**src/rtl/instruction_fetch_if.sv**
```systemverilog
// Fetch-stage bus: instruction-memory request/ack channel plus the
// valid/ready handoff (with branch/jump redirect) toward decode.
interface instruction_fetch_if;
    logic        imem_req;
    logic [31:0] imem_addr;
    logic        imem_ack;
    logic [31:0] imem_rdata;
    logic [31:0] instruction;
    logic [31:0] pc_out;
    logic        instr_valid;
    logic        instr_ready;
    logic        branch_taken;
    logic [31:0] branch_offset;
    logic        jump;
    logic [25:0] jump_target;

    modport master (
        output imem_req, imem_addr, instruction, pc_out, instr_valid,
        input  imem_ack, imem_rdata, instr_ready, branch_taken, branch_offset, jump, jump_target
    );

    modport slave (
        input  imem_req, imem_addr, instruction, pc_out, instr_valid,
        output imem_ack, imem_rdata, instr_ready, branch_taken, branch_offset, jump, jump_target
    );
endinterface

```
**src/rtl/instruction_fetch.sv**
```systemverilog
// Single-outstanding instruction fetch unit: requests the word at pc, registers it for
// decode, and computes the next pc (jump > taken branch > sequential) on handoff.
module instruction_fetch #(
    parameter logic [31:0] RESET_PC = 32'h0040_0000
) (
    input logic                 clk,
    input logic                 rst_n,
    instruction_fetch_if.master bus
);
    typedef enum logic [1:0] {StIdle, StReq, StValid} state_e;

    state_e      state_q, state_d;
    logic [31:0] pc_q, pc_d;
    logic [31:0] pc_out_q, pc_out_d;
    logic [31:0] instr_q, instr_d;
    logic [31:0] pc_plus4, branch_pc, jump_pc, next_pc;

    always_comb begin
        pc_plus4  = pc_out_q + 32'd4;
        branch_pc = pc_plus4 + (bus.branch_offset << 2);
        jump_pc   = {pc_plus4[31:28], bus.jump_target, 2'b00};
        if (bus.jump) begin
            next_pc = jump_pc;
        end else if (bus.branch_taken) begin
            next_pc = branch_pc;
        end else begin
            next_pc = pc_plus4;
        end
    end

    always_comb begin
        state_d         = state_q;
        pc_d            = pc_q;
        pc_out_d        = pc_out_q;
        instr_d         = instr_q;
        bus.imem_req    = 1'b0;
        bus.instr_valid = 1'b0;
        unique case (state_q)
            StIdle: begin
                state_d = StReq;
            end
            StReq: begin
                bus.imem_req = 1'b1;
                if (bus.imem_ack) begin
                    instr_d  = bus.imem_rdata;
                    pc_out_d = pc_q;
                    state_d  = StValid;
                end
            end
            StValid: begin
                bus.instr_valid = 1'b1;
                // Redirect inputs only matter on the handoff cycle itself.
                if (bus.instr_ready) begin
                    pc_d    = next_pc;
                    state_d = StReq;
                end
            end
            default: begin
                state_d = StIdle;
            end
        endcase
    end

    always_ff @(posedge clk or negedge rst_n) begin
        if (!rst_n) begin
            state_q  <= StIdle;
            pc_q     <= RESET_PC;
            pc_out_q <= RESET_PC;
            instr_q  <= 32'd0;
        end else begin
            state_q  <= state_d;
            pc_q     <= pc_d;
            pc_out_q <= pc_out_d;
            instr_q  <= instr_d;
        end
    end

    assign bus.imem_addr   = pc_q;
    assign bus.instruction = instr_q;
    assign bus.pc_out      = pc_out_q;
endmodule

```
**src/flat_wrapper.sv**
```systemverilog
// flat-port wrapper written by rule: the top's interface ports become plain ports
module instruction_fetch_flat 
#(
    parameter logic [31:0] RESET_PC = 32'h0040_0000
)
  (clk, rst_n, bus_imem_req, bus_imem_addr, bus_instruction, bus_pc_out, bus_instr_valid, bus_imem_ack, bus_imem_rdata, bus_instr_ready, bus_branch_taken, bus_branch_offset, bus_jump, bus_jump_target);
  instruction_fetch_if bus_i ();
  input logic clk;
  input logic rst_n;
  output wire logic [$bits(bus_i.imem_req)-1:0] bus_imem_req;
  output wire logic [$bits(bus_i.imem_addr)-1:0] bus_imem_addr;
  output wire logic [$bits(bus_i.instruction)-1:0] bus_instruction;
  output wire logic [$bits(bus_i.pc_out)-1:0] bus_pc_out;
  output wire logic [$bits(bus_i.instr_valid)-1:0] bus_instr_valid;
  input wire logic [$bits(bus_i.imem_ack)-1:0] bus_imem_ack;
  input wire logic [$bits(bus_i.imem_rdata)-1:0] bus_imem_rdata;
  input wire logic [$bits(bus_i.instr_ready)-1:0] bus_instr_ready;
  input wire logic [$bits(bus_i.branch_taken)-1:0] bus_branch_taken;
  input wire logic [$bits(bus_i.branch_offset)-1:0] bus_branch_offset;
  input wire logic [$bits(bus_i.jump)-1:0] bus_jump;
  input wire logic [$bits(bus_i.jump_target)-1:0] bus_jump_target;
  assign bus_imem_req = bus_i.imem_req;
  assign bus_imem_addr = bus_i.imem_addr;
  assign bus_instruction = bus_i.instruction;
  assign bus_pc_out = bus_i.pc_out;
  assign bus_instr_valid = bus_i.instr_valid;
  assign bus_i.imem_ack = bus_imem_ack;
  assign bus_i.imem_rdata = bus_imem_rdata;
  assign bus_i.instr_ready = bus_instr_ready;
  assign bus_i.branch_taken = bus_branch_taken;
  assign bus_i.branch_offset = bus_branch_offset;
  assign bus_i.jump = bus_jump;
  assign bus_i.jump_target = bus_jump_target;
  instruction_fetch #(.RESET_PC(RESET_PC)) u_core (.clk(clk), .rst_n(rst_n), .bus(bus_i));
endmodule
```
**config.mk**
```make
export PLATFORM = asap7
export DESIGN_NAME = instruction_fetch_flat
export DESIGN_NICKNAME = d
export VERILOG_FILES = /design/src/rtl/instruction_fetch_if.sv /design/src/rtl/instruction_fetch.sv /design/src/flat_wrapper.sv
export SDC_FILE = /design/constraint.sdc
export NUM_CORES = 1
export LEC_CHECK = 0
export ABC_AREA = 0
export BUFFER_PORTS_ARGS = -buffer_cell BUFx2_ASAP7_75t_R
export CORE_ASPECT_RATIO = 0.5
export CORE_MARGIN = 1
export CORE_UTILIZATION = 50
export CORNER = TC
export DETAILED_ROUTE_END_ITERATION = 7
export PLACE_DENSITY = 0.75
export SYNTH_ARGS = -nofsm -noshare
export SYNTH_HDL_FRONTEND = slang
export SYNTH_SLANG_ARGS = --single-unit
```
**constraint.sdc**
```tcl
# times in ps, capacitances in fF
create_clock -name clk -period 780 [get_ports clk]
set_input_delay 39 -clock clk [delete_from_list [all_inputs] [get_ports clk]]
set_output_delay 39 -clock clk [all_outputs]
set_load 2 [all_outputs]
```
======== Yosys cells after proc, flatten, opt, wreduce, memory -nomap -nowiden ========
Index checks and enable logic that the tools add are counted.
storage, ports and cells
  register bits ........................... 98
  bits of input ports ..................... 96
  logic and storage cells ................. 21
cells by class
  add/sub/neg operators ................... 2
  equal/unequal tests ..................... 4
  mux-type cells .......................... 7
  reduce and logical (&&, ||, !) cells .... 4
operator list
  operator                                        number
  two-way mux 32 bit                              2
  adder 32 x 3 -> 32 bit (second input constant)  1
  adder 32 bit                                    1
  one-hot mux 2 bit (3 select lines)              1
  AND reduction 2 bit                             3
  two-way mux 2 bit                               2
  != test 2 bit (second input constant)           2
  == test 2 x 1 -> 1 bit (second input constant)  1
  == test 2 bit (second input constant)           1
  zero test 2 bit                                 1
  two-way mux 1 bit                               2

======== Logic depth before layout (Yosys ltp) ========
Gate-level depths: netlist of run 1.
  depth after elaboration ................. 4
  gate-level depth with buffers ........... 15
  gate-level depth less buffers ........... 13

======== Worst setup path after synthesis of run 1 ========
Ideal clock, no wire load.
  kind .................................... register -> register
  start ................................... register u_core.pc_out_q[4], in the netlist u_core.bus.pc_out[4]
  end ..................................... register u_core.pc_q[26], in the netlist u_core.bus.imem_addr[26]
  setup time .............................. 18.8 ps
  arrival time ............................ 488.7 ps
  required time ........................... 761.2 ps
  slack ................................... 272.5 ps
  cell stages (with the launch flop) ...... 15
  path buffers ............................ 3
  clock period less this slack ............ 507.5 ps
  cell sequence ........................... DFFASRHQNx1 > OR5x1 > BUFx6f > OR3x1 > BUFx6f > BUFx12f > OR4x1 > NAND3x1 > NAND2x1 > OR4x1 > OR3x1 > AOI21x1 > OA31x2 > OA31x2 > AO21x2
on the way
  word-level cells in the longest chain between the ends .. 4
ends and longest elaborated chain
  item                      line                     text
  start: declaration        instruction_fetch.sv:14  logic [31:0] pc_out_q, pc_out_d;
  start signal: assignment  instruction_fetch.sv:73  pc_out_q <= pc_out_d;
  adder 32 x 3 -> 32 bit *  instruction_fetch.sv:19  pc_plus4 = pc_out_q + 32'd4;
  adder 32 bit              instruction_fetch.sv:20  branch_pc = pc_plus4 + (bus.branch_offset << 2);
  two-way mux 32 bit *      instruction_fetch.sv:24  end else if (bus.branch_taken) begin
  two-way mux 32 bit *      instruction_fetch.sv:22  if (bus.jump) begin
  end signal: assignment    instruction_fetch.sv:72  pc_q <= pc_d;
  end: declaration          instruction_fetch.sv:13  logic [31:0] pc_q, pc_d;
Mark *: on every way between the ends. The rest lies on a longest branch, timed or not.
A chain may end at the register's enable or synchronous reset.

======== Worst setup path in the final report of run 1 ========
  start ................................... register u_core.pc_out_q[2], in the netlist u_core.bus.pc_out[2]
  end ..................................... register u_core.pc_q[17], in the netlist u_core.bus.imem_addr[17]
Same word-level chain as after synthesis.

==> flow_metrics.tcl, run 1 <==
set metrics [dict create \
    end_kind "flip-flop" \
    drc 0 \
    cts_sinks 98 \
    wirelength_m2_um 1100 \
    cts_root_buffer "BUFx8" \
    fin_worst_skew_ps 4.51 \
    routed_wirelength_um 2950 \
    seq_area_frac_synth_pct 29.4 \
    route.vias.total 10100 \
    crit_arrival_ps 653 \
    dieArea_um2 324 \
    worstPathRequired_ps 818 \
    setup_tns_ps 0 \
    synthCells 996 \
    first_pass_iters 4 \
    vdd_drop_max_mv 3.66 \
    cp_num_cells 11 \
    start_kind "flip-flop" \
    start_util_pct 51.0 \
    slew_viol_final 0 \
    synth_cell_type_count 46 \
    min_path_type "input port to asynchronous set/reset pin" \
    cts_htree_levels 3 \
    yosys_warnings 1 \
    max-clock-path-buffers 2 \
    ys_seq_elements 98 \
    diodes 0 \
    route.m3.wl_um 1420 \
    grt.m3_usage_pct 21.9 \
    dr_wl_m4_um 309 \
    grt.busiest_layer "M2" \
    core_um2 248 \
    max_freq_mhz 1620 \
    grt_setup_unrepaired "no" \
    row_count 41 \
    synth.cell_area_um2 126 \
    fillers 1348 \
    status "finished, final reports clean" \
    ys_top_cells_by_area "DFFASRHQNx1 (29%), XNOR2x2 (6.7%), NAND2x1 (6.2%), AND2x2 (5.6%), AO21x1 (5.1%)" \
    fin_area_um2 147 \
    finalCritPeriodShare_pct 78.9 \
    setup_viol 0 \
    syn_to_final_growth_pct 15.9 \
    viasPerCell 7.56 \
    seq_area_um2 37.1 \
    ff2ff_path_depth 11 \
    cts_tree "done" \
    post_drt_wl_per_cell_um 2.21 \
    worstMarginPinSlew_ps 218 \
    crit_type "flip-flop to flip-flop" \
    gr-usage-m2_pct 25.2 \
    slowest_delay_ps 102 \
    cts_hold_buffers 0 \
    critical_path.top_delay_family "simple AND/OR/NAND/NOR gates" \
    first_iter_violations 189 \
    drive_gt1_share_pct 40.7 \
    leakage_uw 0.102 \
    max_cap_violations 0 \
    dpl.hpwl_um 2260 \
    grt_pass1_vias 9249 \
    period_minus_slack_ps 615 \
    cts_made_buffers 9 \
    path_clk_slew_ps 21 \
    cp_common_cell "AO21x1" \
    place_area_um2 143 \
    grt_pass1_wl_um 4590 \
    cts_setup_buffers 0 \
    synth_top_area_share_pct 29.4 \
    gp_congestion 0.593 \
    crit_slowest_cell "NOR3x1" \
    hold_ws_ps 4.56 \
    hold_violations 0 \
    slew_headroom_pct 31.8 \
    path_cells "OR5x1 > NOR3x1 > AO21x1 > AOI211x1 > OR4x1 > OA222x2 > NAND2x1 > XNOR2x2 > AO21x1 > OA211x2 > AOI21x1" \
    drtAntennaViolNets 0 \
    fin_nets 1347 \
    p_per_area_nw_per_um2 8340 \
    path_max_fanout 22 \
    cts_resized 0 \
    die_x_um 24.5 \
    grt_max_degree 65 \
    cp.buffers_inverters 0 \
    overflow 0 \
    die_y_um 13.2 \
    syn_area_per_cell_um2 0.127 \
    io_buffer_count 191 \
    synth.largest_area_cell "DFFASRHQNx1" \
    grtUsagem4_pct 3.54 \
    pin_count 194 \
    clkLatencyLatePin_ps 60 \
    multi_input_area_um2 79.2 \
    grt_use_total_pct 11.0 \
]
synth_stat cells (all sizes together):
master	n
INV	133
DFFASRHQN	98
NAND2	90
AND2	82
AO21	74
OA21	56
XNOR2	54
BUF	51
OR3	51
AND3	35
OA211	29
OR2	25
NOR2	23
MAJ	22
OAI21	19
OR4	18
AOI21	16
NOR3	15
AND4	14
AOI211	14
NAND3	9
AO221	8
OA31	8
AO31	7
OR5	7
AO211	6
AO32	5
AOI22	5
AO22	4
AOI221	4
XOR2	4
AND5	2
FA	2
OA22	2
OAI22	2
OA222	1
TIEHI	1
kinds of logic (layout without fill, tap and decap cells):
kind of cell,Yosys count,count (layout),synth area share (%)
compound gates,260,260,24.9
simple gates,371,371,27.8
other cells,1,98,0.0346
buf+inv,184,345,7.91
xor+xnor,58,58,7.37
flops,98,98,29.4
fa+ha+maj,24,24,2.61
power by group:
group	leakage [µW]	switching (µW)	internal (µW)
registers	0.0177	65.2	251
clock network	0.00340	65.4	47.4
logic	0.0813	405	388
total	0.102	536	686
state kept, by name, summed over array words and instances (netlist names):
signal,count
u_core.bus.instruction,32
u_core.bus.imem_addr,32
u_core.bus.pc_out,32
u_core.state_q,2
path summary, 6_finish.rpt:
kind	slack, ps	end	start
max in group asynchronous	594	u_core.bus.imem_addr[22]	rst_n
setup reg to reg	165	u_core.bus.imem_addr[17]	u_core.bus.pc_out[2]
min in group clk	8	u_core.bus.imem_addr[10]	bus_jump_target[8]
hold / removal	5	u_core.bus.imem_addr[17]	rst_n
setup / recovery	165	u_core.bus.imem_addr[17]	u_core.bus.pc_out[2]
hold reg to reg	61	u_core.bus.imem_addr[10]	u_core.bus.imem_addr[10]
cells in the final DEF (no fill, tap or decap), drive strengths merged, types with 8 or more instances in the layout:
cell / count
AND3: 35
NOR2: 23
AOI21: 16
AND4: 14
BUF: 205
OA31: 8
OAI21: 19
OR4: 18
MAJ: 22
OA211: 29
NOR3: 15
TIEHI: 98
XNOR2: 54
DFFASRHQN: 98
AND2: 82
NAND3: 9
OR2: 25
AOI211: 14
NAND2: 90
AO21: 74
INV: 136
OR3: 51
AO221: 8
OA21: 56
area by class of cell:
type	instances	share of cell area, %
clock buffer	9	1.07
clock inverter	7	1.15
multi-input combinational	713	54.0
tie	98	2.92
inverter	133	3.98
tap	82	1.63
timing repair buffer	196	9.85
sequential	98	25.3
per-layer routing:
layer	up-vias	part of all wire, %
M7	-	0
M6	0	0
M5	2	4.1
M4	147	10
M3	657	48
M2	5493	37
M1	3805	-
worst reg2reg max path: cells and delay by family, from the launching register on:
kind,cells,stage delay [ps]
xor+xnor,1,39
flops,1,92
compound gates,6,204
simple gates,4,258
per-stage QoR:
stage	power (µW)	util, %	std cells	setup WS, ps
2_1_floorplan	966	-	1093	272
4_1_cts	1220	59.1	1336	172
5_1_grt	1270	59.1	1336	150
6_report	1220	59.1	1336	165
3_5_place_dp	1110	57.8	1320	178
3_3_place_gp	1100	57.8	1320	184
Power figures use the tool's default switching activity.
==> run 2: changes to the inputs <==
--- a/config.mk
+++ b/config.mk
@@ -5,14 +5,14 @@
 export SDC_FILE = /design/constraint.sdc
 export NUM_CORES = 1
 export LEC_CHECK = 0
-export ABC_AREA = 0
+export ABC_AREA = 1
 export BUFFER_PORTS_ARGS = -buffer_cell BUFx2_ASAP7_75t_R
 export CORE_ASPECT_RATIO = 0.5
 export CORE_MARGIN = 1
 export CORE_UTILIZATION = 50
 export CORNER = TC
 export DETAILED_ROUTE_END_ITERATION = 7
-export PLACE_DENSITY = 0.75
+export PLACE_DENSITY = 0.78
 export SYNTH_ARGS = -nofsm -noshare
 export SYNTH_HDL_FRONTEND = slang
 export SYNTH_SLANG_ARGS = --single-unit
==> constraint.sdc (replaced) <==
# times in ps, capacitances in fF
create_clock -name clk -period 560 [get_ports clk]
set_input_delay 28 -clock clk [delete_from_list [all_inputs] [get_ports clk]]
set_output_delay 28 -clock clk [all_outputs]
set_load 2 [all_outputs]
==> run 2 against run 1 <==
- area after synthesis rose by 2.3%
- hold slack got worse by 3.9 ps
- final area rose by 4.1%
- critical endpoint is now u_core.bus.imem_addr[30]
==> flow_metrics.tcl, run 2 <==
set metrics [dict create \
    fin_area_um2 153 \
    synth.cell_area_um2 129 \
    pin_count 194 \
    final_cell_mix "BUFx2 (236), INVx1 (195), NOR2x1 (151)" \
    gp_congestion 0.614 \
    finalCritPeriodShare_pct 93.5 \
    leakage_uw 0.101 \
    drive_gt1_share_pct 29.3 \
    final_cells 1470 \
    grt_pass1_vias 9598 \
    synthCells 1076 \
    setup_viol 0 \
    synth_cell_type_count 38 \
    die_x_um 24.7 \
    fin_worst_skew_ps 4.30 \
    grt_max_degree 81 \
    async_reset_ff_share_pct 100 \
    syn_to_final_growth_pct 18.0 \
    final_common_cell "BUFx2" \
    vdd_drop_max_mv 6.11 \
    cts_resized 0 \
    hold_violations 0 \
    synth_top_area_share_pct 28.7 \
    dpl.hpwl_um 2480 \
    r2r_start "u_core.bus.pc_out[3]" \
    path_clk_slew_ps 20 \
    worstPathRequired_ps 600 \
    seq_area_um2 37.1 \
    max_freq_mhz 1910 \
    first_iter_violations 199 \
    routed_wirelength_um 3100 \
    ys_seq_elements 98 \
    synth_flop_cell "DFFASRHQNx1" \
    min_path_type "input port to asynchronous set/reset pin" \
    worst-r2r-setup-slack_ps 36 \
    die_y_um 13.4 \
    drc 0 \
    core_um2 251 \
    path_max_fanout 11 \
    p_per_area_nw_per_um2 11200 \
    syn_area_per_cell_um2 0.120 \
    diodes 0 \
    utilization_pct 60.8 \
    setup_tns_ps 0 \
    cts_htree_levels 3 \
    post_drt_wl_per_cell_um 2.11 \
    first_pass_iters 4 \
    cts_sinks 98 \
    crit_arrival_ps 564 \
    end_kind "flip-flop" \
    drtAntennaViolNets 0 \
    cts_made_buffers 9 \
    viasPerCell 7.01 \
    grt_pass1_wl_um 4870 \
    seq_area_frac_synth_pct 28.7 \
    grt_use_total_pct 11.5 \
    status "finished, final reports clean" \
    period_minus_slack_ps 524 \
    worstMarginPinSlew_ps 250 \
    crit_type "flip-flop to flip-flop" \
    grt_setup_unrepaired "no" \
    max-clock-path-buffers 2 \
    rr_endpoint "u_core.bus.imem_addr[30]" \
    dp_cells 1409 \
    max_cap_violations 0 \
    fillers 1340 \
    synth.most_common_cell "INVx1" \
    ff2ff_path_depth 16 \
    overflow 0 \
    dieArea_um2 331 \
    start_kind "flip-flop" \
    ys_top_cells_by_area "DFFASRHQNx1 (29%), NOR2x1 (10%), OAI21x1 (8.9%), AO21x1 (7.4%), INVx1 (6.6%)" \
    row_count 41 \
    io_buffer_count 191 \
    fin_nets 1481 \
    cts_tree "done" \
    slew_headroom_pct 21.9 \
    place_area_um2 147 \
    clkLatencyLatePin_ps 60 \
    cts_setup_buffers 0 \
    yosys_warnings 1 \
    synth.largest_area_cell "DFFASRHQNx1" \
    slew_viol_final 0 \
    yosys-top-cells-count "INVx1 (196), NOR2x1 (151), AO21x1 (110), OAI21x1 (99), DFFASRHQNx1 (98)" \
    route.vias.total 10300 \
    cts_root_buffer "BUFx8" \
    multi_input_area_um2 79.0 \
    start_util_pct 51.5 \
]
==> run 2: changes by cell type in the layout (fill, tap and decap cells not counted), moves of 27 or more <==
| cell | previous run | this run |
|---|---|---|
| NOR2x1 | 23 | 151 |
| OAI21x1 | 19 | 99 |
| AND2x2 | 81 | 15 |
| INVx1 | 132 | 195 |
| AOI21x1 | 16 | 72 |
| BUFx2 | 190 | 236 |
| OR3x1 | 51 | 5 |
| XNOR2x2 | 53 | 8 |
| AO21x1 | 73 | 110 |
| OA21x2 | 56 | 26 |
| XOR2x2 | 4 | 33 |
| OA211x2 | 29 | 2 |
==> run 2: worst max-delay path by stage <==
stage | from | to | slack, ps | depth (start not counted)
floorplan | u_core.bus.pc_out[3] | u_core.bus.imem_addr[30] | 111 | 17
global placement | u_core.bus.pc_out[3] | u_core.bus.imem_addr[30] | 50 | 16
detailed placement | u_core.bus.pc_out[3] | u_core.bus.imem_addr[30] | 41 | 16
CTS | u_core.bus.pc_out[3] | u_core.bus.imem_addr[30] | 45 | 16
global route | u_core.bus.pc_out[3] | u_core.bus.imem_addr[30] | 22 | 16
finish | u_core.bus.pc_out[3] | u_core.bus.imem_addr[30] | 36 | 16
==> run 2: kinds of logic (layout without fill, tap and decap cells) <==
| group | after synthesis | after routing | share of synthesized area, % |
|---|---|---|---|
| and+or+nand+nor | 356 | 356 | 28.6 |
| xor gates and xnor gates | 43 | 43 | 5.35 |
| other | 1 | 98 | 0.0338 |
| buffers and inverters | 250 | 465 | 10.2 |
| adders and majority gates | 4 | 4 | 0.518 |
| AOI/OAI and AO/OA | 324 | 324 | 26.7 |
| DFF | 98 | 98 | 28.7 |
==> run 2: final cells by class <==
cell class / instances / area share, %
Sequential cell: 98 / 24.3
Tie cell: 98 / 2.81
Multi-Input combinational cell: 727 / 51.8
Timing Repair Buffer: 245 / 11.9
Inverter: 204 / 5.94
Tap cell: 82 / 1.57
Clock inverter: 5 / 0.478
Clock buffer: 11 / 1.19
==> run 2: report_power, final <==
part	switching [µW]	leakage, µW	total (µW)	internal [µW]
clock network	79.8	0.00318	148	68.7
registers	102	0.0166	444	342
logic	652	0.0812	1120	465
==> run 2: repair_timing <==
item / in CTS / in global routing
hold buffers: 45 / 0
endpoints found under the hold margin: 88 / 0
setup endpoints to repair: 0 / 0
==> run 2: metrics by stage <==
stage          setup WS, ps  total power [µW]  hold slack (ps)
3_3_place_gp           50.4              1540             52.7
6_report               36.4              1710            0.609
5_1_grt                21.8              1780            0.322
2_1_floorplan           111              1350             1.33
3_5_place_dp           41.3              1560             52.8
4_1_cts                44.6              1710             1.14
==> run 2: critical path, stage by stage, from the launching register on <==
cell and delay [ps]:
DFFASRHQNx1 81, NOR2x2 37, NAND2x2 52, NOR2x2 43, AOI21x1 33, NOR2x2 23, XOR2x2 45, NOR2x1 20
INVx2 14, NOR2x1 13, AOI21x1 25, NOR2x1 26, OAI21x1 24, INVx1 14, OAI21x1 14, AOI21x1 14
OAI21x1 16
==> run 2: metal layers <==
layer,GRT usage [%],wire length (µm),vias up
M1,-,-,3888
M2,26.2,1110,5541
M3,23.9,1520,733
M4,3.01,342,140
M5,2.99,125,2
M6,0,0,0
M7,0,0,-
